## config.mk

```make
export PLATFORM = asap7
export DESIGN_NAME = mem_stage_lsu
export DESIGN_NICKNAME = d
export VERILOG_FILES = /design/src/rtl/riscv_pkg.sv /design/src/rtl/mem_stage_lsu_align.sv /design/src/rtl/mem_stage_lsu.sv
export SDC_FILE = /design/constraint.sdc
export NUM_CORES = 1
export LEC_CHECK = 0
export ABC_AREA = 1
export BUFFER_PORTS_ARGS = -buffer_cell BUFx4_ASAP7_75t_R
export CAP_MARGIN = 20
export CORE_MARGIN = 2
export CORE_UTILIZATION = 50
export CORNER = TC
export CTS_CLUSTER_SIZE = 30
export DETAILED_ROUTE_END_ITERATION = 10
export GPL_ROUTABILITY_DRIVEN = 0
export GPL_TIMING_DRIVEN = 1
export HOLD_SLACK_MARGIN = 6.0
export PLACE_DENSITY = 0.78
export SLEW_MARGIN = 20
export SYNTH_ARGS = -nofsm -noshare
export SYNTH_HDL_FRONTEND = slang
export SYNTH_SLANG_ARGS = --single-unit
```

## constraint.sdc

```tcl
# times in ps, capacitances in fF
create_clock -name clk -period 800 [get_ports clk]
set_input_delay 120 -clock clk [delete_from_list [all_inputs] [get_ports clk]]
set_output_delay 120 -clock clk [all_outputs]
set_load 10 [all_outputs]
```

## src/rtl/riscv_pkg.sv

```systemverilog
// Shared RISC-V core definitions.
// Load/store funct3 codes and LSU state encoding.
package riscv_pkg;

  localparam logic [2:0] F3_LB  = 3'b000;
  localparam logic [2:0] F3_LH  = 3'b001;
  localparam logic [2:0] F3_LW  = 3'b010;
  localparam logic [2:0] F3_LBU = 3'b100;
  localparam logic [2:0] F3_LHU = 3'b101;
  localparam logic [2:0] F3_SB  = 3'b000;
  localparam logic [2:0] F3_SH  = 3'b001;
  localparam logic [2:0] F3_SW  = 3'b010;

  typedef enum logic [1:0] {
    IDLE,
    REQ,
    RSP,
    DONE
  } lsu_state_t;

endpackage

```

## src/rtl/mem_stage_lsu_align.sv

```systemverilog
// Combinational byte-lane logic for the LSU.
// Misalign detect, store lanes, load extension.
import riscv_pkg::*;

module lsu_align #(
  parameter int DATA_WIDTH = 32
) (
  input  logic                  i_we,
  input  logic [2:0]            i_funct3,
  input  logic [1:0]            i_off,
  input  logic [DATA_WIDTH-1:0] i_wdata,
  input  logic [2:0]            i_ld_funct3,
  input  logic [1:0]            i_ld_off,
  input  logic [DATA_WIDTH-1:0] i_rdata,
  output logic                  o_misaligned,
  output logic [3:0]            o_be,
  output logic [DATA_WIDTH-1:0] o_wdata,
  output logic [DATA_WIDTH-1:0] o_rdata
);

  logic       w_byte;
  logic       w_half;
  logic       w_ld_byte;
  logic       w_ld_half;
  logic       w_ld_sx;
  logic [7:0]  w_b;
  logic [15:0] w_h;

  // Stores only know sb/sh/sw; the unsigned codes fall to word.
  assign w_byte = (i_funct3 == F3_SB) ||
                  (!i_we && i_funct3 == F3_LBU);
  assign w_half = (i_funct3 == F3_SH) ||
                  (!i_we && i_funct3 == F3_LHU);

  assign w_ld_byte = (i_ld_funct3[1:0] == 2'b00);
  assign w_ld_half = (i_ld_funct3[1:0] == 2'b01);
  assign w_ld_sx   = ~i_ld_funct3[2];

  assign w_b = i_rdata[{i_ld_off, 3'b000} +: 8];
  assign w_h = i_rdata[{i_ld_off[1], 4'b0000} +: 16];

  // Access size decode: misalignment, byte enables, lane replication.
  always_comb begin
    o_misaligned = 1'b0;
    o_be         = 4'b1111;
    o_wdata      = i_wdata;
    unique case (1'b1)
      w_byte: begin
        o_be    = 4'b0001 << i_off;
        o_wdata = {4{i_wdata[7:0]}};
      end
      w_half: begin
        o_misaligned = i_off[0];
        o_be         = i_off[1] ? 4'b1100 : 4'b0011;
        o_wdata      = {2{i_wdata[15:0]}};
      end
      default: o_misaligned = |i_off;
    endcase
  end

  // Load lane select with sign or zero extension.
  always_comb begin
    o_rdata = i_rdata;
    unique case (1'b1)
      w_ld_byte: o_rdata = {{24{w_ld_sx & w_b[7]}}, w_b};
      w_ld_half: o_rdata = {{16{w_ld_sx & w_h[15]}}, w_h};
      default:   o_rdata = i_rdata;
    endcase
  end

endmodule

```

## src/rtl/mem_stage_lsu.sv

```systemverilog
// Memory-stage load/store unit.
// Drives the req/gnt/rvalid data bus and stalls the pipe.
import riscv_pkg::*;

module mem_stage_lsu #(
  parameter int DATA_WIDTH     = 32,
  parameter int ADDR_WIDTH     = 32,
  parameter int TIMEOUT_CYCLES = 16
) (
  input  logic                  clk,
  input  logic                  rst,
  input  logic [ADDR_WIDTH-1:0] i_ALU_Res_M,
  input  logic [DATA_WIDTH-1:0] i_WriteData_M,
  input  logic                  i_MemWrite_M,
  input  logic                  i_MemRead_M,
  input  logic [2:0]            i_Funct3_M,
  input  logic                  i_Hold_M,
  output logic                  o_dmem_req,
  output logic                  o_dmem_we,
  output logic [ADDR_WIDTH-1:0] o_dmem_addr,
  output logic [DATA_WIDTH-1:0] o_dmem_wdata,
  output logic [3:0]            o_dmem_be,
  input  logic                  i_dmem_gnt,
  input  logic                  i_dmem_rvalid,
  input  logic [DATA_WIDTH-1:0] i_dmem_rdata,
  output logic [DATA_WIDTH-1:0] o_ReadData_M,
  output logic                  o_Stall_M,
  output logic                  o_Misaligned_M,
  output logic                  o_BusErr_M
);

  localparam int CW = (TIMEOUT_CYCLES > 2) ?
                      $clog2(TIMEOUT_CYCLES) : 1;

  lsu_state_t r_state;
  lsu_state_t w_next;

  logic [CW-1:0]         r_cnt;
  logic [ADDR_WIDTH-1:0] r_addr;
  logic [DATA_WIDTH-1:0] r_wdata;
  logic [DATA_WIDTH-1:0] r_rdata;
  logic [3:0]            r_be;
  logic [2:0]            r_funct3;
  logic                  r_we;

  logic                  w_op;
  logic                  w_we;
  logic                  w_mis;
  logic [3:0]            w_be;
  logic [DATA_WIDTH-1:0] w_wdata;
  logic [DATA_WIDTH-1:0] w_ldfmt;
  logic                  w_busy;
  logic                  w_timeout;
  logic                  w_capture;
  logic                  w_stall;
  logic                  w_req;
  logic                  w_buserr;
  logic                  w_misout;

  // A simultaneous read and write is handled as a load.
  assign w_op = i_MemRead_M | i_MemWrite_M;
  assign w_we = i_MemWrite_M & ~i_MemRead_M;

  assign w_busy    = (r_state == REQ) || (r_state == RSP);
  assign w_timeout = w_busy &&
                     (r_cnt == CW'(TIMEOUT_CYCLES - 1));

  lsu_align #(
    .DATA_WIDTH (DATA_WIDTH)
  ) u_align (
    .i_we         (w_we),
    .i_funct3     (i_Funct3_M),
    .i_off        (i_ALU_Res_M[1:0]),
    .i_wdata      (i_WriteData_M),
    .i_ld_funct3  (r_funct3),
    .i_ld_off     (r_addr[1:0]),
    .i_rdata      (i_dmem_rdata),
    .o_misaligned (w_mis),
    .o_be         (w_be),
    .o_wdata      (w_wdata),
    .o_rdata      (w_ldfmt)
  );

  // Next-state and handshake outputs.
  always_comb begin
    w_next    = r_state;
    w_capture = 1'b0;
    w_stall   = 1'b0;
    w_req     = 1'b0;
    w_buserr  = 1'b0;
    w_misout  = 1'b0;
    unique case (r_state)
      IDLE: begin
        if (w_op) begin
          if (w_mis) begin
            w_misout = 1'b1;
          end else begin
            w_stall = 1'b1;
            w_next  = REQ;
          end
        end
      end
      REQ: begin
        w_stall = 1'b1;
        if (w_timeout) begin
          w_buserr = 1'b1;
          w_next   = DONE;
        end else begin
          w_req = 1'b1;
          if (i_dmem_gnt) begin
            if (r_we) begin
              w_next = DONE;
            end else if (i_dmem_rvalid) begin
              w_capture = 1'b1;
              w_next    = DONE;
            end else begin
              w_next = RSP;
            end
          end
        end
      end
      RSP: begin
        w_stall = 1'b1;
        if (i_dmem_rvalid) begin
          w_capture = 1'b1;
          w_next    = DONE;
        end else if (w_timeout) begin
          w_buserr = 1'b1;
          w_next   = DONE;
        end
      end
      DONE: begin
        if (!i_Hold_M) w_next = IDLE;
      end
      default: w_next = IDLE;
    endcase
  end

  // State, request latch, timeout counter and load result.
  always_ff @(posedge clk) begin
    if (rst) begin
      r_state  <= IDLE;
      r_cnt    <= '0;
      r_addr   <= '0;
      r_wdata  <= '0;
      r_rdata  <= '0;
      r_be     <= '0;
      r_funct3 <= '0;
      r_we     <= 1'b0;
    end else begin
      r_state <= w_next;
      if (r_state == IDLE && w_next == REQ) begin
        r_addr   <= i_ALU_Res_M;
        r_be     <= w_be;
        r_wdata  <= w_wdata;
        r_funct3 <= i_Funct3_M;
        r_we     <= w_we;
      end
      if (w_busy && w_next != DONE) begin
        r_cnt <= r_cnt + 1'b1;
      end else begin
        r_cnt <= '0;
      end
      if (w_capture) begin
        r_rdata <= w_ldfmt;
      end else if (w_next == IDLE) begin
        r_rdata <= '0;
      end
    end
  end

  assign o_dmem_req     = w_req;
  assign o_dmem_we      = r_we;
  assign o_dmem_addr    = {r_addr[ADDR_WIDTH-1:2], 2'b00};
  assign o_dmem_wdata   = r_wdata;
  assign o_dmem_be      = r_be;
  assign o_ReadData_M   = r_rdata;
  assign o_Stall_M      = w_stall;
  assign o_Misaligned_M = w_misout;
  assign o_BusErr_M     = w_buserr;

endmodule

```

==> metrics, run 1 <==
run status finished clean; FMAX 1840 MHz; Setup Fix Bufs, Post-CTS 0; Worst R2R Path Depth 7; CP startpoint i_MemWrite_M; All-Layer GR Usage 8.73%; Pleak 0.105 µW; sequential fraction of the synthesis area 36.9%; Max Slew Vio Count 0; HP Class flip-flop to flip-flop; Core Rows 48; number of fill cells 901; cell area after layout 108 µm²; share of layout cells above drive strength 1 43.0%; DRC 0; initial core utilization 51.2%; leading area contributor after synthesis DFFHQNx1; Slew @ Worst Pin 234 ps; global-route wire length before repair 3330 µm; worst-path maximum fanout 18; max cap viols 0; Hold Path Origin o_dmem_wdata[27]; syn_area_per_cell 0.115 µm²; yosys synthesis warning count 1; share of the synthesized area in the top cell type 36.9%; clock buffer depth 2; M3 wire len 895 µm; WL per Instance 2.17 µm; number of I/O pins 211; cts hold-fix bufs 0; wire length on M2 820 µm; Crit. End Element primary output; CTS HTree Levels 3; # resized after CTS 0; Yosys reg bits 110; cell area after synthesis 87.0 µm²; core area 170 µm²; Mapped Cells 758; DRT Pass-1 Iters 3; max incr delay on CP 70 ps; Initial DRC Count 84; WP buf/inv 3; root buffer cell BUFx4; post-route minimum period 544 ps; Worst setup SP type primary input; Final Cycle Share 68.0%; Reg2Reg Setup Slack 388 ps; largest cells by area after synthesis DFFHQNx1 (37%), OA21x2 (14%), AOI21x1 (8.0%), NAND2x1 (7.5%), AO21x1 (7.0%); via count 6574; Cell variety after synth 24; TritonCTS clock tree built; Setup TNS 0 ps; Worst R2R End o_ReadData_M[29]; Worst-path clk slew 35 ps; Detail Route Antenna Nets 0; Pwr Density 4580 mW/mm²; Layout Nets 1011; Worst path slowest cell NAND2x1; # diodes 0; Worst-Skew Late Latency 69 ps; Final setup viols 0; Final Power 496 µW; hold path cells 2; die height 17.2 µm; Max rail drop VDD 1650 µV; skew final 5.00 ps; Top delay family on crit path compound AO/OA/AOI/OAI gates; TritonCTS buffer count 9; cells along the critical path BUFx4 > INVx1 > NOR2x1 > AOI21x1 > NAND2x1 > AOI21x1 > AO21x1 > BUFx4; chip width 17.2 µm; vias in the first global route 6302; r2r startpoint r_funct3[1]; largest net degree at the start of global routing 73; Hold WS 65.8 ps; mean number of vias per cell 6.53; critical path data arrival time 424 ps; Endpoint, Worst Hold o_dmem_wdata[27]; clock sinks 110; RSZ-0062 raised after global routing false; CP Class primary input to primary output; WL M4 321 µm; placed cell areas 106 µm²; final wirelength 2180 µm; die area 296 µm²; gr ovfl total 0; Buffers on Ports 208; Slew HR 26.9%; Final Hold Fails 0; synthesis-to-layout area growth 24.5%; CP required 680 ps; DP HPWL 1660 µm
sequential cells by signal (all words and copies together) (netlist names):
signal	cells
r_cnt	4
r_addr	32
r_funct3	3
r_state	2
o_dmem_wdata	32
o_dmem_be	4
o_ReadData_M	32
o_dmem_we	1
cell usage after synthesis:
library cell and count:
DFFHQNx1 110, XNOR2x2 1, BUFx3 4, AND4x1 1
NOR2x1 26, TIELOx1 1, NOR3x1 4, NAND3x1 1
AOI21x1 60, AO22x1 1, AND3x1 3, XOR2x2 1
AO21x1 70, BUFx6f 1, AND2x2 32, OA21x2 118
OA211x2 5, NAND2x1 75, INVx2 2, OA22x2 1
BUFx2 73, OAI21x1 24, INVx1 137, AOI22x1 7
worst min-delay path, stage by stage, from the launching register on:
cell	delay [ps]
DFFHQNx1	56
AO21x1	21
AOI21x1	8
worst max-delay path by stage:
stage               slack [ps]  cells past startpoint    endpoint
global placement           242                      9  r_addr[27]
detailed placement         234                      9  r_addr[14]
CTS                        259                      8   o_Stall_M
finish                     256                      8   o_Stall_M
floorplan                  315                      8   o_Stall_M
global route               241                      8   o_Stall_M
cell type report:
class | instances | area (µm²) | area share, %
clock buffer | 13 | 2.20 | 2.03
tie | 2 | 0.0875 | 0.0807
tap | 96 | 2.80 | 2.58
inverter | 139 | 6.14 | 5.66
timing repair buffer | 213 | 21.8 | 20.1
multi-input combinational | 430 | 43.0 | 39.7
sequential | 110 | 32.1 | 29.6
clock inverter | 3 | 0.306 | 0.283
report_power, final:
group	switching [µW]	internal (µW)
logic	115	73.9
registers	7.46	183
clock network	58.3	58.0
metrics by stage:
step / worst slack (ps) / utilization, % / std cells
after floorplan: 315 / - / 759
after global placement: 242 / 62.2 / 989
after global routing: 241 / 63.7 / 1006
after detailed placement: 234 / 62.2 / 989
final: 256 / 63.7 / 1006
after CTS: 259 / 63.6 / 1005
layout by cell type (no fill, tap or decap), types with 2 or more instances in the layout:
master      n
BUFx4     217
INVx1     135
OA21x2    118
DFFHQNx1  110
NAND2x1    75
AO21x1     70
AOI21x1    60
AND2x2     32
NOR2x1     26
OAI21x1    24
AOI22x1     7
OA211x2     5
INVx2       4
NOR3x1      4
AND3x1      3
BUFx3       3
TIELOx1     2
BUFx10      2
INVx6       2
BUFx24      2
BUFx6f      2
metal layers:
layer / vias to the layer above / track usage [%] / part of all wire (%)
M1: 2661 / - / -
M2: 3395 / 18.5 / 38
M3: 403 / 15.0 / 41
M4: 115 / 5.93 / 15
M5: 0 / 3.90 / 6.5
M6: 0 / 0 / 0
M7: - / 0 / 0
logic make-up after synthesis:
kind of cell	Yosys count	synth area share (%)
AOI/OAI and AO/OA	286	34.3
and+or+nand+nor	142	14.7
xor gates and xnor gates	2	0.369
buffers and inverters	217	13.7
DFF	110	36.9
other	1	0.0503
(Power assumes the default switching activity.)
==> inputs of run 2 (changes only) <==
clock period = 564 ps   (was 800 ps; I/O delays follow)
==> metrics, run 2 (synthesis results as in run 1) <==
synthesis-to-layout area growth 24.8%; CP required 624 ps (-56 ps); die area 296 µm² (unchanged); All-Layer GR Usage 8.65% (-0.080 points); CTS HTree Levels 3 (unchanged); vias in the first global route 6254 (-0.76%); initial core utilization 51.2% (unchanged); Pleak 0.105 µW (-0.17%); Buffers on Ports 208 (unchanged); Max rail drop VDD 1830 µV (+11%); post-route minimum period 416 ps; mean number of vias per cell 6.52 (-0.24%); Worst setup SP type flip-flop; Core Rows 48 (unchanged); Crit. End Element flip-flop; Worst-path clk slew 33 ps (-2 ps); Final Cycle Share 73.8%; largest net degree at the start of global routing 52 (-29%); # resized after CTS 0 (unchanged); cell area after layout 109 µm² (+0.20%); most common cell after layout, fill and taps aside BUFx4; share of layout cells above drive strength 1 43.3% (+0.31 points); Final setup viols 0 (unchanged); die height 17.2 µm (unchanged); clock sinks 110 (unchanged); commonest cells after routing, fill and taps aside BUFx4 (217), INVx1 (135), OA21x2 (118); TritonCTS buffer count 9 (unchanged); max cap viols 0 (unchanged); Int Pwr 426 µW (+35%); Net Sw Power 256 µW (+41%); sequential share of power 39.3% (+0.9 points); WL M4 336 µm (+4.7%); Setup TNS 0 ps (unchanged); Max Slew Vio Count 0 (unchanged); global-route wire length before repair 3310 µm (-0.48%); Worst-Skew Late Latency 68 ps (about the same); Setup Fix Bufs, Post-CTS 0 (unchanged); TritonCTS clock tree built; critical path data arrival time 476 ps (+53 ps); Slew HR 21.1% (-5.7 points); clock power share 21.2% (-2.2 points); via count 6591 (+0.26%); final wirelength 2150 µm (-1.4%); Reg2Reg Setup Slack 148 ps (-240 ps); CP Class flip-flop to flip-flop; clock buffer depth 2 (unchanged); Slew @ Worst Pin 252 ps (+18.3 ps); Final Hold Fails 0 (unchanged); Initial DRC Count 90 (+7.1%); core area 170 µm² (unchanged); cts hold-fix bufs 0 (unchanged); worst-path maximum fanout 27 (+9); skew final 4.93 ps (-0.0682 ps); Detail Route Antenna Nets 0 (unchanged); Layout Nets 1016 (+0.49%); placed insts 994 (+0.51%); chip width 17.2 µm (unchanged); number of fill cells 962 (+6.8%); WL per Instance 2.12 µm (-1.9%); Pwr Density 6290 mW/mm² (+37%); gr ovfl total 0 (unchanged); combinational share of power 39.5% (+1.3 points); DRC 0 (unchanged); FMAX 2400 MHz; root buffer cell BUFx4; number of I/O pins 211 (unchanged); RSZ-0062 raised after global routing false; Non-Filler Instances 1011 (+0.50%); # diodes 0 (unchanged); placed cell areas 106 µm² (+0.41%); run status finished clean; DP HPWL 1670 µm (+0.17%); DRT Pass-1 Iters 2 (-1); HP Class primary input to flip-flop; Sw Ratio 37.6% (+1.0 points); M3 wire len 879 µm (-1.8%); wire length on M2 788 µm (-3.9%)
## run 2: power groups by stage
stage	registers, µW	logic [µW]	clock network (µW)
after CTS	268	270	146
after floorplan	277	213	0
after detailed placement	279	269	0
final	268	270	144
after global placement	278	269	0
after global routing	269	280	153
## run 2: final timing paths
check | start | to | cells after the start
setup reg to reg | r_funct3[1] | o_ReadData_M[28] | 7
setup / recovery | r_funct3[1] | o_ReadData_M[28] | 7
hold reg to reg | o_dmem_wdata[30] | o_dmem_wdata[30] | 2
hold / removal | i_WriteData_M[30] | o_dmem_wdata[30] | 3
## run 2: area by class of cell
class,instances,area (µm²),share of cell area [%]
clock buffers,12,1.68,1.54
clock inverters,4,0.612,0.564
inverters,139,6.14,5.65
multi-input cells,430,43.0,39.6
flip-flops and latches,110,32.1,29.5
well taps,96,2.80,2.58
tie cells,2,0.0875,0.0806
repair buffers,218,22.2,20.5
## run 2: routing by layer
| layer | GRT usage (%) | part of all wire, % |
|---|---|---|
| M5 | 3.93 | 6.6 |
| M2 | 17.9 | 37 |
| M3 | 14.9 | 41 |
| M7 | 0 | 0 |
| M4 | 6.14 | 16 |
| M6 | 0 | 0 |
## run 2: worst max-delay path, stage by stage (launching register included)
cell	delay, ps
DFFHQNx1	94
INVx2	76
NOR2x1	79
NAND2x1	43
AOI21x1	43
BUFx6f	37
OAI21x1	17
AOI21x1	14
## run 2: per-stage QoR
stage / total power, µW / hold slack [ps] / worst slack [ps] / util (%)
after floorplan: 490 / 64.4 / 149 / -
after global placement: 547 / 66.1 / 147 / 62.4
after detailed placement: 548 / 66.3 / 145 / 62.4
after CTS: 685 / 38.2 / 141 / 63.8
after global routing: 702 / 35.4 / 131 / 63.8
final: 682 / 39.9 / 148 / 63.8
